--- src/rtl/sort_host_if.sv ---
// Bundled stream and sorter-bus signals for sort_host: producer side (in_*),
// consumer side (out_*) and the sorter load/start/readback bus (s_*).
interface sort_host_if #(
  parameter int DW = 8,
  parameter int AW = 3
) ();
  logic          in_valid;
  logic          in_ready;
  logic [DW-1:0] in_data;
  logic          out_valid;
  logic          out_ready;
  logic [DW-1:0] out_data;
  logic          out_last;
  logic          s_start;
  logic          s_wr;
  logic [AW-1:0] s_addr;
  logic [DW-1:0] s_datain;
  logic [DW-1:0] s_dataout;
  logic          s_ready;

  // Host view: drives the ready/valid answers and the sorter bus.
  modport master (
    input  in_valid, in_data, out_ready, s_dataout, s_ready,
    output in_ready, out_valid, out_data, out_last,
           s_start, s_wr, s_addr, s_datain
  );

  // Environment view: producer, consumer and sorter together.
  modport slave (
    output in_valid, in_data, out_ready, s_dataout, s_ready,
    input  in_ready, out_valid, out_data, out_last,
           s_start, s_wr, s_addr, s_datain
  );
endinterface

--- src/rtl/sort_host.sv ---
// Host for the 8-entry byte sorter: loads a batch, kicks the sort, reads back and streams out.
// Define SORT_HOST_DESC_EN to emit the batch largest first (readback address 7-cnt).
module sort_host #(
  parameter int DW = 8,
  parameter int AW = 3
) (
  input  logic        clk,
  input  logic        rst,
  sort_host_if.master bus,
  output logic        busy,
  output logic [2:0]  dbg_state
);
  // Handshakes: a byte moves on in_* / out_* only in a cycle where valid and
  // ready are both high at the rising edge; out_* stays frozen while out_ready is low.
  typedef enum logic [2:0] {
    LOAD, KICK, WAIT_LO, WAIT_HI, RD_ADDR, RD_CAP, SEND
  } state_t;

  localparam logic [AW-1:0] CNT_LAST = AW'((1 << AW) - 1);

  state_t        state_q, state_d;
  logic [AW-1:0] cnt_q, cnt_d;
  logic          busy_q, busy_d;
  logic          out_valid_q, out_valid_d;
  logic          out_last_q, out_last_d;
  logic [DW-1:0] out_data_q, out_data_d;
  logic [AW-1:0] rd_idx;

`ifdef SORT_HOST_DESC_EN
  assign rd_idx = CNT_LAST - cnt_q;
`else
  assign rd_idx = cnt_q;
`endif

  always_comb begin
    state_d     = state_q;
    cnt_d       = cnt_q;
    busy_d      = busy_q;
    out_valid_d = out_valid_q;
    out_last_d  = out_last_q;
    out_data_d  = out_data_q;
    case (state_q)
      LOAD: begin
        if (bus.in_valid) begin
          busy_d = 1'b1;
          if (cnt_q == CNT_LAST) begin
            cnt_d   = '0;
            state_d = KICK;
          end else begin
            cnt_d = cnt_q + 1'b1;
          end
        end
      end
      KICK:    state_d = WAIT_LO;
      // The sorter may still show ready in the cycle it samples start.
      WAIT_LO: if (!bus.s_ready) state_d = WAIT_HI;
      WAIT_HI: begin
        if (bus.s_ready) begin
          state_d = RD_ADDR;
          cnt_d   = '0;
        end
      end
      RD_ADDR: state_d = RD_CAP;
      RD_CAP: begin
        out_data_d  = bus.s_dataout;
        out_valid_d = 1'b1;
        out_last_d  = (cnt_q == CNT_LAST);
        state_d     = SEND;
      end
      SEND: begin
        if (bus.out_ready) begin
          out_valid_d = 1'b0;
          out_last_d  = 1'b0;
          if (cnt_q == CNT_LAST) begin
            cnt_d   = '0;
            busy_d  = 1'b0;
            state_d = LOAD;
          end else begin
            cnt_d   = cnt_q + 1'b1;
            state_d = RD_ADDR;
          end
        end
      end
      default: state_d = LOAD;
    endcase
  end

  always_ff @(posedge clk or posedge rst) begin
    if (rst) begin
      state_q     <= LOAD;
      cnt_q       <= '0;
      busy_q      <= 1'b0;
      out_valid_q <= 1'b0;
      out_last_q  <= 1'b0;
      out_data_q  <= '0;
    end else begin
      state_q     <= state_d;
      cnt_q       <= cnt_d;
      busy_q      <= busy_d;
      out_valid_q <= out_valid_d;
      out_last_q  <= out_last_d;
      out_data_q  <= out_data_d;
    end
  end

  // Sorter bus is a pure decode of state; writes pass straight through in LOAD.
  always_comb begin
    bus.s_addr = '0;
    case (state_q)
      LOAD:            bus.s_addr = cnt_q;
      RD_ADDR, RD_CAP: bus.s_addr = rd_idx;
      default:         bus.s_addr = '0;
    endcase
  end

  assign bus.in_ready  = (state_q == LOAD);
  assign bus.s_wr      = (state_q == LOAD) && bus.in_valid;
  assign bus.s_datain  = bus.s_wr ? bus.in_data : '0;
  assign bus.s_start   = (state_q == KICK);
  assign bus.out_valid = out_valid_q;
  assign bus.out_last  = out_last_q;
  assign bus.out_data  = out_data_q;
  assign busy          = busy_q;
  assign dbg_state     = state_q;
endmodule

--- src/flat_wrapper.sv ---
// flat-port wrapper written by rule: the top's interface ports become plain ports
module sort_host_flat 
#(
  parameter int DW = 8,
  parameter int AW = 3
)
  (clk, rst, busy, dbg_state, bus_in_valid, bus_in_data, bus_out_ready, bus_s_dataout, bus_s_ready, bus_in_ready, bus_out_valid, bus_out_data, bus_out_last, bus_s_start, bus_s_wr, bus_s_addr, bus_s_datain);
  sort_host_if #(.DW(DW), .AW(AW)) bus_i ();
  input  logic clk;
  input  logic rst;
  output logic busy;
  output logic [2:0] dbg_state;
  input wire logic [$bits(bus_i.in_valid)-1:0] bus_in_valid;
  input wire logic [$bits(bus_i.in_data)-1:0] bus_in_data;
  input wire logic [$bits(bus_i.out_ready)-1:0] bus_out_ready;
  input wire logic [$bits(bus_i.s_dataout)-1:0] bus_s_dataout;
  input wire logic [$bits(bus_i.s_ready)-1:0] bus_s_ready;
  output wire logic [$bits(bus_i.in_ready)-1:0] bus_in_ready;
  output wire logic [$bits(bus_i.out_valid)-1:0] bus_out_valid;
  output wire logic [$bits(bus_i.out_data)-1:0] bus_out_data;
  output wire logic [$bits(bus_i.out_last)-1:0] bus_out_last;
  output wire logic [$bits(bus_i.s_start)-1:0] bus_s_start;
  output wire logic [$bits(bus_i.s_wr)-1:0] bus_s_wr;
  output wire logic [$bits(bus_i.s_addr)-1:0] bus_s_addr;
  output wire logic [$bits(bus_i.s_datain)-1:0] bus_s_datain;
  assign bus_i.in_valid = bus_in_valid;
  assign bus_i.in_data = bus_in_data;
  assign bus_i.out_ready = bus_out_ready;
  assign bus_i.s_dataout = bus_s_dataout;
  assign bus_i.s_ready = bus_s_ready;
  assign bus_in_ready = bus_i.in_ready;
  assign bus_out_valid = bus_i.out_valid;
  assign bus_out_data = bus_i.out_data;
  assign bus_out_last = bus_i.out_last;
  assign bus_s_start = bus_i.s_start;
  assign bus_s_wr = bus_i.s_wr;
  assign bus_s_addr = bus_i.s_addr;
  assign bus_s_datain = bus_i.s_datain;
  sort_host #(.DW(DW), .AW(AW)) u_core (.clk(clk), .rst(rst), .bus(bus_i), .busy(busy), .dbg_state(dbg_state));
endmodule
--- config.mk ---
export PLATFORM = asap7
export DESIGN_NAME = sort_host_flat
export DESIGN_NICKNAME = d
export VERILOG_FILES = /design/src/rtl/sort_host_if.sv /design/src/rtl/sort_host.sv /design/src/flat_wrapper.sv
export SDC_FILE = /design/constraint.sdc
export NUM_CORES = 1
export LEC_CHECK = 0
export BUFFER_PORTS_ARGS = -buffer_cell BUFx4_ASAP7_75t_R
export CORE_MARGIN = 1
export CORE_UTILIZATION = 32
export CORNER = BC
export DETAILED_ROUTE_END_ITERATION = 6
export SYNTH_ARGS = -nofsm -noshare
export SYNTH_HDL_FRONTEND = slang
export SYNTH_SLANG_ARGS = --single-unit
export TNS_END_PERCENT = 5
--- constraint.sdc ---
# times in ps, capacitances in fF
create_clock -name clk -period 136 [get_ports clk]
set_input_delay 6.8 -clock clk [delete_from_list [all_inputs] [get_ports clk]]
set_output_delay 6.8 -clock clk [all_outputs]
set_load 2 [all_outputs]
==> qor.csv, run 1 <==
stage,metric,value,unit
routing,postRouteAntennaNets,0,
critical_path,critPathLaunchType,flip-flop,
critical_path,worstReg2RegStart,u_core.dbg_state[1],
clocking,cts_tree,built,
sta,finalHoldViolations,0,
grt,grt_pass1_wl,609,µm
routing,wirelength,374,µm
yosys,synth_cell_types,27,
clocking,clockBufferDepth,2,
critical_path,regToRegEndpoint,u_core.cnt_q[2],
sta,timing.fmax,5831,MHz
routing,m3_length,168,µm
sta,slew_viol_final,0,
sta,tightest_slew,106.8,ps
pwr,p_leak,0.01462,µW
routing,vias_per_cell,5.367,
clocking,path_clk_slew,22,ps
yosys,ys_ff_latch,17,
layout,antennaDiodeCount,0,
routing,m2_length,140,µm
sta,rsz0062_at_grt,yes,
pwr,p_sw_frac,0.3569,
routing,dr_wl_m4,50,µm
critical_path,rr_worst_depth,6,
place,port_buffers,48,
layout,nNetsFinal,219,
routing,drc,0,
die,dieHeight,8.783,µm
pwr,comb_power_share,0.667,
die,io_pins,49,
pwr,ir_worst_vdd,10.43,mV
place,dp_hpwl,290.3,µm
layout,drive_above_1_share,0.5533,
sta,finalClockSkew,2.537,ps
run,drv_cap,0,
clocking,cts_buffers,3,
yosys,avgSynthCellArea,0.1327,µm²
clocking,cts_num_sinks,17,
pwr,p_seq_frac,0.242,
outcome,violations,setup timing,
yosys,yosysSeqAreaShare,0.4376,
sta,max_slew_margin,0.6663,
die,start_util,0.3367,
yosys,ys.flop_type,DFFASRHQNx1,
sta,fin_crit_sh,1.261,
yosys,synth.top_cells.by_count,"17 x DFFASRHQNx1, 17 x INVx1, 13 x AND3x1, 9 x OA21x2",
sta,timing.final.ws_setup,-35.49,ps
layout,area_growth,67.03,%
sta,min_period,171.5,ps
yosys,yosys_warnings,1,
die,core_area,43.74,µm²
routing,drt_first_pass_iters,3,
yosys,synthArstFlopShare,1.000,
yosys,synth_top_area_share,0.4376,
critical_path,required,129,ps
pwr,power_frac_clock,0.091,
routing,wl_per_cell,1.527,µm
critical_path,crit_path_end_kind,output port,
place,place_ws,-14.06,ps
sta,fin_hold_ws,1.099,ps
layout,fill_cells,256,
grt,grt_overflow_total,0,
routing,first_iter_violations,16,
die,die_x,8.783,µm
critical_path,timing.reg2reg.setup_slack,-25,ps
sta,fin_tns_setup,-714.9,ps
pwr,power_density,62990,nW/µm²
grt,grt_pass1_vias,1255,
pwr,p_int,996.5,µW
critical_path,crit_type,flip-flop to output port,
yosys,synth_area_leaders,"DFFASRHQNx1 44%, AND3x1 7.7%, OA21x2 6.2%, INVx1 5.0%, AO21x1 4.8%",
outcome,status,"finished, violations left",
pwr,net-switching-power,552.9,µW
clocking,clockRootBuffer,BUFx2,
die,dieArea,77.14,µm²
yosys,netlist_area,14.73,µm²
place,routabilityCongestion,0.5451,
clocking,clkLatencyLatePin,33,ps
clocking,cts_max_level,1,
grt,grt_use_total,0.06296,
worst_hold_path,hold_class,primary input to async pin,
critical_path,cp.arrival,165,ps
yosys,synth_area_leader_cell,DFFASRHQNx1,
routing,num_vias,1315,
critical_path,cp_max_fo,6,
sta,setup_viol,34,
die,core.rowCount,24,
yosys,synthesis.instances,111,
grt,grt_max_degree,18,
-- cells in the final DEF, fill, tap and decap left out --
| master | n |
|---|---|
| AO32x1 | 1 |
| BUFx2 | 9 |
| AO22x2 | 1 |
| OA22x2 | 1 |
| BUFx3 | 10 |
| OR2x2 | 8 |
| INVx3 | 1 |
| AOI221x1 | 1 |
| BUFx6f | 9 |
| AND3x4 | 2 |
| DFFASRHQNx1 | 17 |
| AND3x1 | 10 |
| OR3x1 | 3 |
| NOR2x1 | 6 |
| BUFx12 | 1 |
| NAND2x1 | 1 |
| AOI21x1 | 2 |
| TIEHIx1 | 17 |
| OR3x2 | 1 |
| AND2x4 | 2 |
| INVx1 | 17 |
| AND2x2 | 2 |
| BUFx4 | 33 |
| INVx4 | 1 |
| AO21x1 | 7 |
| OAI21x1 | 2 |
| BUFx4f | 15 |
| AND4x1 | 2 |
| OA21x2 | 9 |
| NOR3x1 | 1 |
| AO221x1 | 1 |
| AO21x2 | 2 |
| AND3x2 | 1 |
| INVx2 | 1 |
-- power groups by stage --
stage	sequential, µW	clock, µW	combinational, µW
3_5_place_dp	383	0	895
6_report	376	140	1030
5_1_grt	381	149	1070
2_1_floorplan	377	0	571
4_1_cts	376	143	1010
3_3_place_gp	382	0	883
-- final cells by class --
class | instances | area (µm²) | share of cell area
Tie cell | 17 | 0.7436 | 0.03023
Clock buffer | 4 | 0.4520 | 0.01838
Tap cell | 48 | 1.400 | 0.05691
Multi-Input combinational cell | 66 | 6.853 | 0.2786
Inverter | 20 | 0.9623 | 0.03912
Timing Repair Buffer | 73 | 7.742 | 0.3148
Sequential cell | 17 | 6.444 | 0.2620
-- state kept, by name (all words and copies together) (netlist names) --
register and flops:
u_core.bus.out_data 8, u_core.bus.out_last 1, u_core.bus.out_valid 1, u_core.busy 1, u_core.cnt_q 3, u_core.dbg_state 3
-- per-layer routing --
metal,global-route usage,part of all wire,up-vias
M5,0.02862,0.040,0
M4,0.04075,0.13,15
M3,0.1179,0.45,92
M1,-,-,516
M7,0,0,-
M6,0,0,0
M2,0.1232,0.37,692
-- worst max-delay path: stages (launching register included) --
cell and delay [ps]:
DFFASRHQNx1 46, BUFx3 17, AND3x4 20, BUFx6f 14, AND3x1 20, BUFx4f 14
-- per-stage QoR --
step           area [µm²]  power, µW  utilization  instances
6_report            24.60       1549       0.5623        245
5_1_grt             24.60       1605       0.5623        245
4_1_cts             23.91       1532       0.5467        238
3_5_place_dp        22.10       1278       0.5053        227
3_3_place_gp        22.10       1266       0.5053        227
2_1_floorplan       15.44      948.0            -        127
-- worst max-delay path by stage --
stage,from,endpoint,slack (ps),cells after the start
6_report,u_core.dbg_state[1],bus_s_datain[2],-35,5
5_1_grt,u_core.dbg_state[0],bus_s_datain[2],-42,4
4_1_cts,u_core.dbg_state[0],bus_s_datain[2],-37,4
3_5_place_dp,u_core.dbg_state[1],u_core.cnt_q[2],-14,5
3_3_place_gp,u_core.dbg_state[1],u_core.cnt_q[2],-11,5
2_1_floorplan,u_core.dbg_state[1],u_core.cnt_q[2],-6,5
-- logic make-up after synthesis --
group,count (synthesis),share of synthesized area
other cells,1,0.002970
simple gates,39,0.2426
compound gates,27,0.2000
flops,17,0.4376
buf+inv,27,0.1168
-- what timing repair did --
item | CTS | global route
pin swaps | 12 | 6
gates resized for setup | 30 | 4
setup buffers | 5 | 2
hold buffers | 1 | 5
endpoints found under the hold margin | 1 | 5
setup endpoints to repair | 34 | 34
cloned | 1 | 0
Power figures use the tool's default switching activity.
==> run 2, diff against run 1 <==
--- a/config.mk
+++ b/config.mk
@@ -6,6 +6,8 @@
 export NUM_CORES = 1
 export LEC_CHECK = 0
 export BUFFER_PORTS_ARGS = -buffer_cell BUFx4_ASAP7_75t_R
+export CAP_MARGIN = 25
+export CORE_ASPECT_RATIO = 1.75
 export CORE_MARGIN = 1
 export CORE_UTILIZATION = 32
 export CORNER = BC
==> run 2 against run 1 <==
Effect of this change:
- the run still ends with setup timing unresolved
- clock power is essentially flat
- largest cell class unchanged
- flip-flop and latch count unchanged
- largest power group unchanged
- critical path depth unchanged
- clock skew about the same
- register-to-register slack worse by 2 ps
- sequential power about the same
- final area up 3.3%
- setup slack worse by 2.3 ps
==> qor.csv, run 2 (synthesized netlist as in run 1, its figures left out) <==
stage,metric,value,unit
routing,dr_wl_m4,45,µm
clocking,clkLatencyLatePin,33,ps
critical_path,timing.reg2reg.setup_slack,-27,ps
sta,timing.final.ws_setup,-37.81,ps
pwr,p_int,1035,µW
clocking,clockRootBuffer,BUFx2,
pwr,p_seq_frac,0.235,
run,drv_cap,0,
sta,setup_viol,34,
layout,largest_register_ffs,8,
clocking,cts_buffers,3,
die,start_util,0.3358,
sta,fin_tns_setup,-753.3,ps
routing,drt_first_pass_iters,2,
critical_path,cp_max_fo,6,
routing,first_iter_violations,26,
pwr,power_frac_clock,0.089,
critical_path,cp.arrival,167,ps
die,dieArea,78.20,µm²
clocking,path_clk_slew,23,ps
die,dieHeight,10.97,µm
routing,drc,0,
pwr,p_leak,0.01502,µW
routing,m3_length,191,µm
layout,drive_above_1_share,0.5622,
critical_path,crit_path_end_kind,output port,
pwr,ir_worst_vdd,19.10,mV
routing,vias_per_cell,4.985,
place,dp_hpwl,295.6,µm
layout,nNetsFinal,223,
pwr,power_density,62700,nW/µm²
grt,grt_pass1_vias,1366,
critical_path,crit_type,flip-flop to output port,
place,routabilityCongestion,0.5213,
die,core.rowCount,32,
critical_path,worstReg2RegStart,u_core.dbg_state[1],
clocking,cts_max_level,1,
critical_path,regToRegEndpoint,u_core.cnt_q[2],
routing,wl_per_cell,1.400,µm
pwr,comb_power_share,0.676,
grt,grt_max_degree,18,
clocking,cts_num_sinks,17,
sta,fin_crit_sh,1.278,
die,io_pins,49,
layout,instances_no_fill,265,
layout,antennaDiodeCount,0,
grt,grt_use_total,0.06040,
critical_path,rr_worst_depth,6,
critical_path,critPathLaunchType,flip-flop,
critical_path,required,129,ps
place,post-place-cells,248,
worst_hold_path,hold_class,primary input to async pin,
die,core_area,43.86,µm²
layout,final_cell_mix,"37 x BUFx4, 17 x INVx1, 17 x DFFASRHQNx1, 17 x TIEHIx1, 13 x BUFx3",
layout,final_common_cell,BUFx4,
routing,num_vias,1321,
clocking,cts_tree,built,
sta,rsz0062_at_grt,yes,
pwr,p_sw_frac,0.3504,
layout,area_growth,72.57,%
die,die_x,7.127,µm
sta,tightest_slew,105.5,ps
routing,m2_length,125,µm
sta,max_slew_margin,0.6702,
sta,finalClockSkew,2.539,ps
sta,timing.fmax,5753,MHz
routing,postRouteAntennaNets,0,
place,port_buffers,48,
grt,grt_pass1_wl,613,µm
clocking,clockBufferDepth,2,
routing,wirelength,371,µm
outcome,status,"finished, violations left",
grt,grt_overflow_total,0,
pwr,net-switching-power,558.4,µW
outcome,violations,setup timing,
sta,min_period,173.8,ps
sta,slew_viol_final,0,
sta,finalHoldViolations,0,
## run 2: cell count changes in the layout (fill, tap and decap cells not counted), sizes merged
cell / previous run / this run
BUF: 77 / 81
## run 2: worst max-delay path by stage
stage / startpoint / to / slack [ps] / cells after the start
after floorplan: u_core.dbg_state[1] / u_core.cnt_q[2] / -6 / 5
after global placement: u_core.dbg_state[1] / u_core.cnt_q[2] / -10 / 5
after detailed placement: u_core.dbg_state[1] / u_core.cnt_q[2] / -11 / 5
after CTS: u_core.dbg_state[1] / bus_s_datain[1] / -37 / 5
after global routing: u_core.dbg_state[1] / bus_s_datain[1] / -42 / 5
final: u_core.dbg_state[1] / bus_s_datain[1] / -38 / 5
## run 2: worst max-delay path, stage by stage (launching register included)
cell         delay, ps
DFFASRHQNx1         45
BUFx6f              17
AND3x4              22
BUFx6f              14
AND3x1              20
BUFx4f              14
## run 2: layout make-up
class | count | area, µm²
inverters | 20 | 0.9769
fillers | 258 | 18.44
well taps | 64 | 1.866
multi-input cells | 66 | 6.692
tie cells | 17 | 0.7436
repair buffers | 77 | 8.238
clock buffers | 4 | 0.4520
flip-flops and latches | 17 | 6.444
## run 2: what timing repair did
| item | in CTS | in global routing |
|---|---|---|
| resized for setup | 20 | 9 |
| cloned | 1 | 0 |
| hold buffers | 1 | 5 |
| setup endpoints to repair | 34 | 34 |
| pin swaps | 12 | 2 |
| setup buffers | 6 | 0 |
| hold endpoints to repair | 1 | 5 |
## run 2: layer usage
layer	global-route usage	part of all wire	up-vias
M7	0	0	-
M6	0	0	0
M5	0.01829	0.027	0
M4	0.03437	0.12	13
M3	0.1282	0.51	75
M2	0.1119	0.34	709
M1	-	-	524
## run 2: power by group through the flow
stage | sequential (µW) | clock (µW) | combinational, µW
detailed placement | 382 | 0 | 941
floorplan | 377 | 0 | 571
CTS | 376 | 144 | 1050
global route | 381 | 151 | 1120
finish | 375 | 142 | 1080
global placement | 381 | 0 | 935
## run 2: per-stage QoR
step | util | area [µm²] | hold WS [ps] | total power, µW | setup WS, ps
2_1_floorplan | - | 15.44 | 15.29 | 948.0 | -6.208
4_1_cts | 0.5652 | 24.79 | 0.4386 | 1570 | -37.43
5_1_grt | 0.5795 | 25.41 | 0.2603 | 1650 | -42.42
3_3_place_gp | 0.5259 | 23.07 | 36.42 | 1315 | -10.48
6_report | 0.5795 | 25.41 | 0.1194 | 1593 | -37.81
3_5_place_dp | 0.5259 | 23.07 | 36.55 | 1323 | -11.34
==> run 3, diff against run 2 <==
--- a/config.mk
+++ b/config.mk
@@ -5,7 +5,7 @@
 export SDC_FILE = /design/constraint.sdc
 export NUM_CORES = 1
 export LEC_CHECK = 0
-export BUFFER_PORTS_ARGS = -buffer_cell BUFx4_ASAP7_75t_R
+export BUFFER_PORTS_ARGS = -buffer_cell BUFx2_ASAP7_75t_R
 export CAP_MARGIN = 25
 export CORE_ASPECT_RATIO = 1.75
 export CORE_MARGIN = 1
==> run 3 against run 2 <==
Effect of this change:
- the run still ends with setup timing unresolved
- flip-flop and latch count unchanged
- count of clock-buffer cells in the layout unchanged
- maximum frequency increased by 6.5%
- non-clock buffer count decreased by 3
- core utilization decreased by 4.2 points
- power decreased by 9.9%
- worst hold slack improved by 6.3 ps
- critical path depth decreased by 1
- global-route usage decreased by 0.26 points
- sequential share of layout area increased by 2.0 points
- clock power about the same
- die area unchanged
==> qor.csv, run 3 (synthesized netlist as in run 1, its figures left out) <==
stage,metric,value,unit
layout,final_area,23.59,µm²
layout,area_growth,60.20,%
grt,grt_use_total,0.05776,
routing,drt_first_pass_iters,2,
pwr,p_int,896.2,µW
die,start_util,0.3358,
layout,final_common_cell,BUFx2,
pwr,p_sw_frac,0.3755,
clocking,cts_num_sinks,17,
sta,setup_viol,33,
pwr,comb_power_share,0.641,
critical_path,crit_path_end_kind,output port,
critical_path,critPathLaunchType,flip-flop,
pwr,power_frac_clock,0.097,
outcome,violations,setup timing,
critical_path,path_cells,BUFx6f > AND3x4 > AND2x2 > BUFx2,
clocking,cts_tree,built,
sta,slew_viol_final,0,
sta,max_slew_margin,0.6712,
routing,wirelength,355,µm
die,dieHeight,10.97,µm
sta,tightest_slew,105.2,ps
place,place_area,21.11,µm²
sta,finalClockSkew,3.496,ps
sta,rsz0062_at_grt,yes,
layout,fill_cells,235,
pwr,p_leak,0.01280,µW
worst_hold_path,hold_class,primary input to flip-flop,
clocking,clkLatencyLatePin,34,ps
place,port_buffers,48,
sta,finalHoldViolations,0,
routing,m2_length,110,µm
critical_path,cp_slowest_stage_delay,45,ps
routing,num_vias,1312,
routing,drc,0,
sta,timing.final.ws_setup,-27.24,ps
die,core.rowCount,32,
sta,timing.fmax,6126,MHz
pwr,power_density,60840,nW/µm²
routing,first_iter_violations,7,
clocking,clockRootBuffer,BUFx2,
critical_path,cp_max_fo,10,
clocking,path_clk_slew,23,ps
layout,drive_above_1_share,0.5606,
run,drv_cap,0,
clocking,cts_max_level,1,
sta,min_period,163.2,ps
critical_path,crit_type,flip-flop to output port,
layout,antennaDiodeCount,0,
critical_path,cp.arrival,156,ps
die,core_area,43.86,µm²
layout,fin_util,0.5379,
routing,vias_per_cell,5.008,
routing,postRouteAntennaNets,0,
layout,nNetsFinal,220,
grt,grt_overflow_total,0,
pwr,p_seq_frac,0.262,
routing,wl_per_cell,1.355,µm
grt,grt_max_degree,18,
critical_path,slowest_stage,DFFASRHQNx1,
die,dieArea,78.20,µm²
grt,grt_pass1_wl,590,µm
die,die_x,7.127,µm
place,dp_hpwl,274.6,µm
outcome,status,"finished, violations left",
clocking,clockBufferDepth,2,
clocking,cts_buffers,3,
die,io_pins,49,
place,routabilityCongestion,0.5361,
layout,largest_register_ffs,8,
layout,final_cell_mix,"47 x BUFx2, 22 x BUFx3, 17 x INVx1, 17 x DFFASRHQNx1, 17 x TIEHIx1",
critical_path,required,129,ps
routing,dr_wl_m4,55,µm
sta,fin_crit_sh,1.200,
pwr,ir_worst_vdd,17.49,mV
grt,grt_pass1_vias,1342,
routing,m3_length,176,µm
pwr,net-switching-power,538.9,µW
## run 3: metrics by stage
stage | std cells | TNS [ps] | worst slack [ps] | total power (µW) | hold slack (ps)
2_1_floorplan | 127 | -58.89 | -6.208 | 948.0 | 15.29
3_3_place_gp | 243 | -129.7 | -9.301 | 1170 | 33.53
3_5_place_dp | 243 | -156.5 | -11.55 | 1176 | 33.74
4_1_cts | 262 | -572.3 | -27.06 | 1441 | 5.877
5_1_grt | 262 | -731.2 | -32.70 | 1489 | 4.712
6_report | 262 | -587.7 | -27.24 | 1435 | 6.466
## run 3: critical path: cells and delay by family, from the launching register on
kind / cells / cell delay, ps
flops: 1 / 45
simple gates: 2 / 44
buf+inv: 2 / 32
## run 3: power by group through the flow
stage | Sequential (µW) | Clock, µW | Combinational (µW)
floorplan | 377 | 0 | 571
global placement | 382 | 0 | 788
global route | 381 | 149 | 960
finish | 376 | 140 | 920
detailed placement | 382 | 0 | 794
CTS | 376 | 142 | 923
## run 3: final timing paths
| path | from | end | slack, ps | cells past startpoint |
|---|---|---|---|---|
| min reg2reg | u_core.bus.out_valid | u_core.bus.out_valid | 39 | 1 |
| min | bus_s_ready | u_core.dbg_state[1] | 6 | 4 |
| max | u_core.dbg_state[1] | bus_s_wr | -27 | 4 |
| max reg2reg | u_core.dbg_state[1] | u_core.cnt_q[2] | -26 | 6 |
| max in group asynchronous | rst | u_core.bus.out_last | 112 | 3 |
| min in group asynchronous | rst | u_core.bus.out_data[0] | 7 | 3 |
## run 3: what timing repair did
action,4_1_cts,5_1_grt
hold buffers,10,0
pin swaps,7,1
setup endpoints to repair,33,34
setup buffers,5,0
hold endpoints to repair,26,0
gates resized for setup,28,0
## run 3: layer usage
layer	track usage	share of wire
M7	0	0
M6	0	0
M5	0.02142	0.034
M4	0.03813	0.15
M3	0.1178	0.50
M2	0.1046	0.31
## run 3: area by class of cell
cell class | count | area, µm² | area share
Clock buffer | 4 | 0.4520 | 0.01916
Inverter | 20 | 0.9623 | 0.04079
Multi-Input combinational cell | 66 | 6.823 | 0.2892
Sequential cell | 17 | 6.444 | 0.2732
Tap cell | 64 | 1.866 | 0.07911
Tie cell | 17 | 0.7436 | 0.03152
Timing Repair Buffer | 74 | 6.299 | 0.2670
